## src/rtl/instr_fetch_unit.sv

```systemverilog
// Sequential instruction fetch front end: holds the PC, fetches words over a req/ack
// handshake, and presents them downstream on a valid/ready handshake with beq redirects.
module instr_fetch_unit #(
    parameter logic [31:0] RESET_PC = 32'h0000_0000,
    parameter int          TIMEOUT  = 16
) (
    input  logic        clk,
    input  logic        rst,
    output logic [31:0] imem_addr,
    output logic        imem_req,
    input  logic        imem_ack,
    input  logic [31:0] imem_rdata,
    output logic [31:0] instr,
    output logic [5:0]  op,
    output logic [5:0]  func,
    output logic        instr_valid,
    input  logic        instr_ready,
    input  logic        take_branch,
    output logic [31:0] pc,
    output logic [31:0] pc_plus4,
    output logic        fetch_err
);

    typedef enum logic [1:0] {IDLE, REQ, VALID, ERR} state_t;

    localparam logic [7:0] WAIT_LAST = 8'(TIMEOUT - 1);

    state_t      state;
    logic [7:0]  wait_cnt;
    logic [31:0] branch_off;

    // The PC only moves at accept, so it doubles as the stable fetch address.
    assign imem_addr  = pc;
    assign pc_plus4   = pc + 32'd4;
    assign branch_off = {{14{instr[15]}}, instr[15:0], 2'b00};
    assign op         = instr[31:26];
    assign func       = instr[5:0];

    always_ff @(posedge clk or posedge rst) begin
        if (rst) begin
            state       <= IDLE;
            pc          <= RESET_PC;
            instr       <= '0;
            instr_valid <= 1'b0;
            imem_req    <= 1'b0;
            fetch_err   <= 1'b0;
            wait_cnt    <= '0;
        end else begin
            case (state)
                IDLE: begin
                    imem_req <= 1'b1;
                    wait_cnt <= '0;
                    state    <= REQ;
                end
                REQ: begin
                    if (imem_ack) begin
                        instr       <= imem_rdata;
                        wait_cnt    <= '0;
                        imem_req    <= 1'b0;
                        instr_valid <= 1'b1;
                        state       <= VALID;
                    end else if (wait_cnt == WAIT_LAST) begin
                        imem_req  <= 1'b0;
                        fetch_err <= 1'b1;
                        state     <= ERR;
                    end else begin
                        wait_cnt <= wait_cnt + 8'd1;
                    end
                end
                VALID: begin
                    if (instr_ready) begin
                        pc          <= take_branch ? (pc_plus4 + branch_off) : pc_plus4;
                        instr_valid <= 1'b0;
                        imem_req    <= 1'b1;
                        state       <= REQ;
                    end
                end
                ERR: begin
                    // Sticky until reset.
                    instr_valid <= 1'b0;
                    imem_req    <= 1'b0;
                    fetch_err   <= 1'b1;
                end
                default: state <= IDLE;
            endcase
        end
    end

endmodule

```

## config.mk

```make
export PLATFORM = ihp-sg13g2
export DESIGN_NAME = instr_fetch_unit
export DESIGN_NICKNAME = d
export VERILOG_FILES = /design/src/rtl/instr_fetch_unit.sv
export SDC_FILE = /design/constraint.sdc
export NUM_CORES = 1
export LEC_CHECK = 0
export ABC_AREA = 0
export BUFFER_PORTS_ARGS = -buffer_cell sg13g2_buf_2
export CORE_MARGIN = 20
export CORE_UTILIZATION = 60
export DETAILED_ROUTE_END_ITERATION = 6
export GPL_ROUTABILITY_DRIVEN = 0
export PLACE_DENSITY = 0.89
export SLEW_MARGIN = 25
export SYNTH_ARGS = -nofsm -noshare
export SYNTH_HDL_FRONTEND = slang
export SYNTH_SLANG_ARGS = --single-unit
```

## constraint.sdc

```tcl
create_clock -name clk -period 8.8 [get_ports clk]
set_clock_uncertainty 0.2 [all_clocks]
set_input_delay 1.76 -clock clk [delete_from_list [all_inputs] [get_ports clk]]
set_output_delay 1.76 -clock clk [all_outputs]
set_load 0.01 [all_outputs]
```

==> results.json, run 1 <==
{
  "dr.pass1.iters": 5,
  "synth-seq-area-share_pct": 32.5,
  "powerDensity_nw_per_um2": 56.3,
  "fin_setup_tns_ns": 0,
  "final_antenna_net_count": 0,
  "grt_max_degree": 17,
  "drc": 0,
  "metal4_length_um": 1000,
  "synth-xor-area-share_pct": 10.8,
  "wirelength_um": 25400,
  "nWellTaps": 0,
  "cts_root_buf": "buf_4",
  "finalHoldViolCount": 0,
  "area_growth_pct": 12.4,
  "holdWs_ns": 0.0914,
  "synth_warnings": 1,
  "synth_flop_cell": "dfrbpq_1",
  "avgSynthCellArea_um2": 13.8,
  "first_iter_violations": 365,
  "startpoint_type": "register",
  "cp-end-kind": "output pin",
  "wl_metal2_um": 12800,
  "fillers": 901,
  "clk_pin_slew_ns": 0.03,
  "place_hpwl_um": 20700,
  "n_antenna_cell": 0,
  "fin_area_um2": 12700,
  "slowest_stage": "nor4_2",
  "num_io_pins": 180,
  "grt_use_total_pct": 10.7,
  "crit_buf_inv": 1,
  "vias": 6056,
  "synthMuxAreaShare_pct": 7.41,
  "slew_viol_final": 0,
  "crit_chain": "nand4_1, nor4_2, nand2_2, nor3_2, nand4_1, nor2_2, and2_2, and2_2, nand2_2, nor2_2, xor2_1, buf_2",
  "initial_core_util_pct": 62.5,
  "core-area_um2": 18100,
  "metal3_wirelength_um": 11600,
  "syn_area_um2": 11300,
  "path_class": "register to output pin",
  "synth-simple-area-share_pct": 25.2,
  "wl_per_cell_um": 26.4,
  "grt_pass1_vias": 5850,
  "postCtsSetupBuffers": 0,
  "status": "complete, but fails checks",
  "worstMarginPinSlew_ns": 0.498,
  "floorplan.rows": 35,
  "cts_inserted_buffers": 17,
  "setup_violations": 0,
  "h-tree-depth": 4,
  "synth_compound_area_share_pct": 12.6,
  "die_w_um": 177,
  "drive_gt1_share_pct": 22.1,
  "violations": "max-fanout violations",
  "ir_drop_mv": 0.947,
  "clockBufferDepth": 2,
  "final_period_minus_worst_setup_slack_ns": 5.39,
  "hold_class": "register to register",
  "cts-resized-gates": 0,
  "period_share_pct": 61.2,
  "rsz0062_at_grt": "no",
  "worstPathRequired_ns": 6.84,
  "crit_fanout": 8,
  "cap_violations": 0,
  "synth-seq-cells": 75,
  "cts_tree": "done",
  "cp.arrival_ns": 3.43,
  "cp_top_family": "simple AND/OR/NAND/NOR gates",
  "grt_pass1_wl_um": 39100,
  "holdBufCountCts": 0,
  "overflow": 0,
  "fp.dieH_um": 177,
  "die_area_um2": 31400,
  "max_slew_margin_pct": 80.2,
  "placed_area_um2": 12300,
  "clock_latency_ns": 0.33,
  "synth_comb_area_leader": "simple AND/OR/NAND/NOR gates",
  "max_stage_delay_ns": 0.50,
  "nets": 993,
  "clock_sinks": 75,
  "max_freq_ghz": 0.186,
  "port_buffers": 173,
  "via_per_inst": 6.31,
  "grt_antenna_before_repair": 0,
  "synth_cell_types": 40,
  "netlist_instances": 820,
  "total_leakage_power_nw": 407,
  "drv_fanout": 1
}
-- metrics by stage --
stage / util, % / total power, mW / setup WS [ns] / instances
2_1_floorplan: - / 0.474 / 4.67 / 825
3_3_place_gp: 67.9 / 0.485 / 4.01 / 937
3_5_place_dp: 67.9 / 0.486 / 3.87 / 937
4_1_cts: 70.2 / 0.719 / 3.49 / 959
5_1_grt: 70.2 / 0.735 / 3.21 / 959
6_report: 70.2 / 0.716 / 3.41 / 959
-- cell usage in the layout, fill, tap and decap left out, types with 9 or more instances in the layout --
master      n
mux2_1     42
buf_8      16
nand3_1    41
a22oi_1    15
nor4_1     13
nand4_1    17
nand2_1    66
or2_1      10
nand2b_1    9
buf_1      63
nor3_1     26
and4_1     11
and2_1     21
buf_2     173
xor2_1     26
xnor2_1    58
a21oi_1    42
a221oi_1   15
nor2_1     59
inv_1      44
o21ai_1    63
dfrbpq_1   75
-- logic make-up after synthesis --
family,Yosys count
AOI/OAI and AO/OA,142
xor gates and xnor gates,84
buffers and inverters,164
DFF,75
muxes,44
other,1
and+or+nand+nor,310
-- synth_stat cells (3+ instances only) --
| cell type | n | area [um^2] |
|---|---|---|
| a21o_1 | 5 | 63.5 |
| a21oi_1 | 42 | 381 |
| a221oi_1 | 15 | 218 |
| a22oi_1 | 15 | 163 |
| and2_1 | 21 | 191 |
| and3_1 | 6 | 76.2 |
| and4_1 | 11 | 160 |
| buf_1 | 101 | 733 |
| buf_2 | 9 | 81.6 |
| buf_4 | 10 | 145 |
| buf_8 | 3 | 70.8 |
| dfrbpq_1 | 75 | 3670 |
| inv_1 | 39 | 212 |
| mux2_1 | 42 | 762 |
| nand2_1 | 66 | 479 |
| nand2_2 | 5 | 54.4 |
| nand2b_1 | 9 | 81.6 |
| nand3_1 | 41 | 372 |
| nand3b_1 | 4 | 50.8 |
| nand4_1 | 17 | 185 |
| nor2_1 | 59 | 428 |
| nor2_2 | 4 | 43.5 |
| nor2b_1 | 4 | 36.3 |
| nor3_1 | 26 | 236 |
| nor3_2 | 4 | 65.3 |
| nor4_1 | 13 | 142 |
| nor4_2 | 3 | 65.3 |
| o21ai_1 | 63 | 572 |
| or2_1 | 10 | 90.7 |
| xnor2_1 | 58 | 842 |
| xor2_1 | 26 | 377 |
-- worst paths after layout --
kind	startpoint	slack, ns	depth (start not counted)	endpoint
max reg2reg	imem_addr[5]	5.10	14	imem_addr[30]
min in group asynchronous	rst	1.59	2	wait_cnt[7]
min reg2reg	fetch_err	0.09	1	fetch_err
max	imem_addr[5]	3.41	12	pc_plus4[31]
max in group asynchronous	rst	5.94	5	imem_addr[29]
min	fetch_err	0.09	1	fetch_err
-- flip-flops by register name, indices dropped and copies added (netlist names) --
register	count
fetch_err	1
imem_addr	30
imem_req	1
instr	32
instr_valid	1
state	2
wait_cnt	8
-- report_power, final --
group / switching (mW) / internal (mW)
sequential: 0.00223 / 0.453
combinational: 0.0159 / 0.0100
clock: 0.0958 / 0.139
-- cell type report --
class	instances	area, um^2	area share, %
multi-input combinational	580	6330	49.8
timing repair buffer	236	2030	15.9
sequential	75	3670	28.9
clock inverter	5	27.2	0.214
inverter	40	220	1.73
clock buffer	17	392	3.08
tie	6	43.5	0.343
-- routing by layer --
| layer | up-vias | global-route usage (%) | part of all wire (%) |
|---|---|---|---|
| Metal3 | 188 | 17.3 | 46 |
| Metal2 | 2790 | 26.5 | 50 |
| Metal5 | - | 0 | 0.0079 |
| Metal4 | 2 | 0.174 | 3.9 |
| Metal1 | 3076 | - | - |
Note: power is estimated with default switching activity, not from simulation.
==> run 2, diff against run 1 <==
Settings changed: CORE_UTILIZATION 60 to 50, PLACE_DENSITY 0.89 to 0.79.
Clock period 8.8 ns to 4.4 ns, I/O delays scaled along.
==> results.json, run 2 (synthesis results as in run 1) <==
{
  "status": "complete, but fails checks",
  "violations": "max-fanout violations",
  "nWellTaps": 0,
  "finalHoldViolCount": 0,
  "grt_pass1_vias": 6024,
  "grt_pass1_wl_um": 40700,
  "port_buffers": 173,
  "path_class": "register to output pin",
  "rsz0062_at_grt": "no",
  "cts_inserted_buffers": 17,
  "grt_use_total_pct": 9.73,
  "floorplan.rows": 39,
  "p_comb_share_pct": 2.9,
  "final_antenna_net_count": 0,
  "max_slew_margin_pct": 73.0,
  "h-tree-depth": 4,
  "overflow": 0,
  "dpl.cell_count": 942,
  "final_period_minus_worst_setup_slack_ns": 4.05,
  "p_int_mw": 1.47,
  "ir_drop_mv": 5.15,
  "cp-end-kind": "output pin",
  "max_stage_delay_ns": 0.42,
  "vias": 6043,
  "final_common_cell": "buf_2",
  "crit_fanout": 8,
  "startpoint_type": "register",
  "fin_ws_ns": 0.354,
  "powerDensity_nw_per_um2": 134,
  "cap_violations": 0,
  "cp_top_family": "simple AND/OR/NAND/NOR gates",
  "drc": 0,
  "first_iter_violations": 441,
  "final_cell_mix": "buf_2, dfrbpq_1, buf_1",
  "reg2reg_depth": 16,
  "total_leakage_power_nw": 636,
  "worstHoldStart": "fetch_err",
  "clockBufferDepth": 2,
  "drive_gt1_share_pct": 22.0,
  "fillers": 1226,
  "rrSetupSlack_ns": 0.98,
  "seq_power_share_pct": 51.9,
  "slew_viol_final": 0,
  "placed_area_um2": 12300,
  "fp.dieH_um": 190,
  "clock_latency_ns": 0.31,
  "pre_cts_slack_ns": 0.721,
  "largest_reg_flops": 32,
  "cp.depth": 13,
  "drv_fanout": 1,
  "cts_tree": "done",
  "p_total_mw": 1.76,
  "slowest_stage": "nand4_1",
  "wl_per_cell_um": 27.3,
  "p_clk_share_pct": 45.1,
  "core-area_um2": 22100,
  "holdWs_ns": 0.0988,
  "switching_power_uw": 280,
  "crit_buf_inv": 2,
  "grt_max_degree": 17,
  "timing.rr.end": "imem_addr[30]",
  "whs_path_depth": 1,
  "holdBufCountCts": 0,
  "setup_violations": 0,
  "timing.rr.start": "imem_addr[5]",
  "clk_pin_slew_ns": 0.03,
  "postCtsSetupBuffers": 0,
  "grt_antenna_before_repair": 0,
  "place_hpwl_um": 21200,
  "fin_area_um2": 13100,
  "crit_chain": "nand4_1, buf_1, nor4_2, nand2_2, nor3_2, nand4_1, nor2_2, and2_2, and2_2, nand2_2, nor2_2, xor2_1, buf_2",
  "period_share_pct": 92.0,
  "fin_setup_tns_ns": 0,
  "worstMarginPinSlew_ns": 0.677,
  "max_freq_ghz": 0.247,
  "clock_sinks": 75,
  "initial_core_util_pct": 51.2,
  "die_w_um": 190,
  "die_area_um2": 36200,
  "nets": 998,
  "cts_root_buf": "buf_8",
  "area_growth_pct": 15.9,
  "n_antenna_cell": 0,
  "dr.pass1.iters": 5,
  "cts-resized-gates": 0,
  "wirelength_um": 26400,
  "final_util_pct": 59.4,
  "hold_class": "register to register",
  "num_io_pins": 180,
  "worstPathRequired_ns": 3.32,
  "cp.arrival_ns": 2.97,
  "holdPathEnd": "fetch_err",
  "regMostFlops": "instr",
  "final_cells": 964,
  "via_per_inst": 6.27,
  "switching_share_pct": 16.0
}
-- run 2: cell count changes in the layout (fill, tap and decap cells not counted) --
cell / before / now
buf_16: 0 / 16
buf_8: 16 / 1
buf_1: 63 / 68
buf_4: 1 / 0
-- run 2: cell type report --
type / instances / area, um^2 / share of cell area (%)
sequential: 75 / 3670 / 28.0
clock inverter: 5 / 27.2 / 0.208
timing repair buffer: 241 / 2060 / 15.7
clock buffer: 17 / 749 / 5.72
inverter: 40 / 220 / 1.68
tie: 6 / 43.5 / 0.332
multi-input combinational: 580 / 6330 / 48.3
-- run 2: power by group through the flow --
stage | logic, mW | clock network [mW] | registers [mW]
finish | 0.0518 | 0.792 | 0.912
global route | 0.0577 | 0.830 | 0.912
CTS | 0.0523 | 0.804 | 0.912
detailed placement | 0.0520 | 0 | 0.919
global placement | 0.0512 | 0 | 0.919
floorplan | 0.0293 | 0 | 0.919
-- run 2: routing by layer --
metal	wire length, um	GRT usage (%)	vias to the layer above
Metal5	6	0	-
Metal4	854	0.0371	2
Metal3	12300	16.1	168
Metal2	13200	23.6	2790
Metal1	-	-	3083
-- run 2: how the worst max path moves through the flow --
stage / startpoint / to / slack [ns]
2_1_floorplan: imem_addr[4] / pc_plus4[31] / 1.15
3_3_place_gp: imem_addr[5] / pc_plus4[31] / 0.82
3_5_place_dp: imem_addr[5] / pc_plus4[31] / 0.72
4_1_cts: imem_addr[5] / pc_plus4[31] / 0.36
5_1_grt: imem_addr[5] / pc_plus4[31] / 0.1
6_report: imem_addr[5] / pc_plus4[31] / 0.35
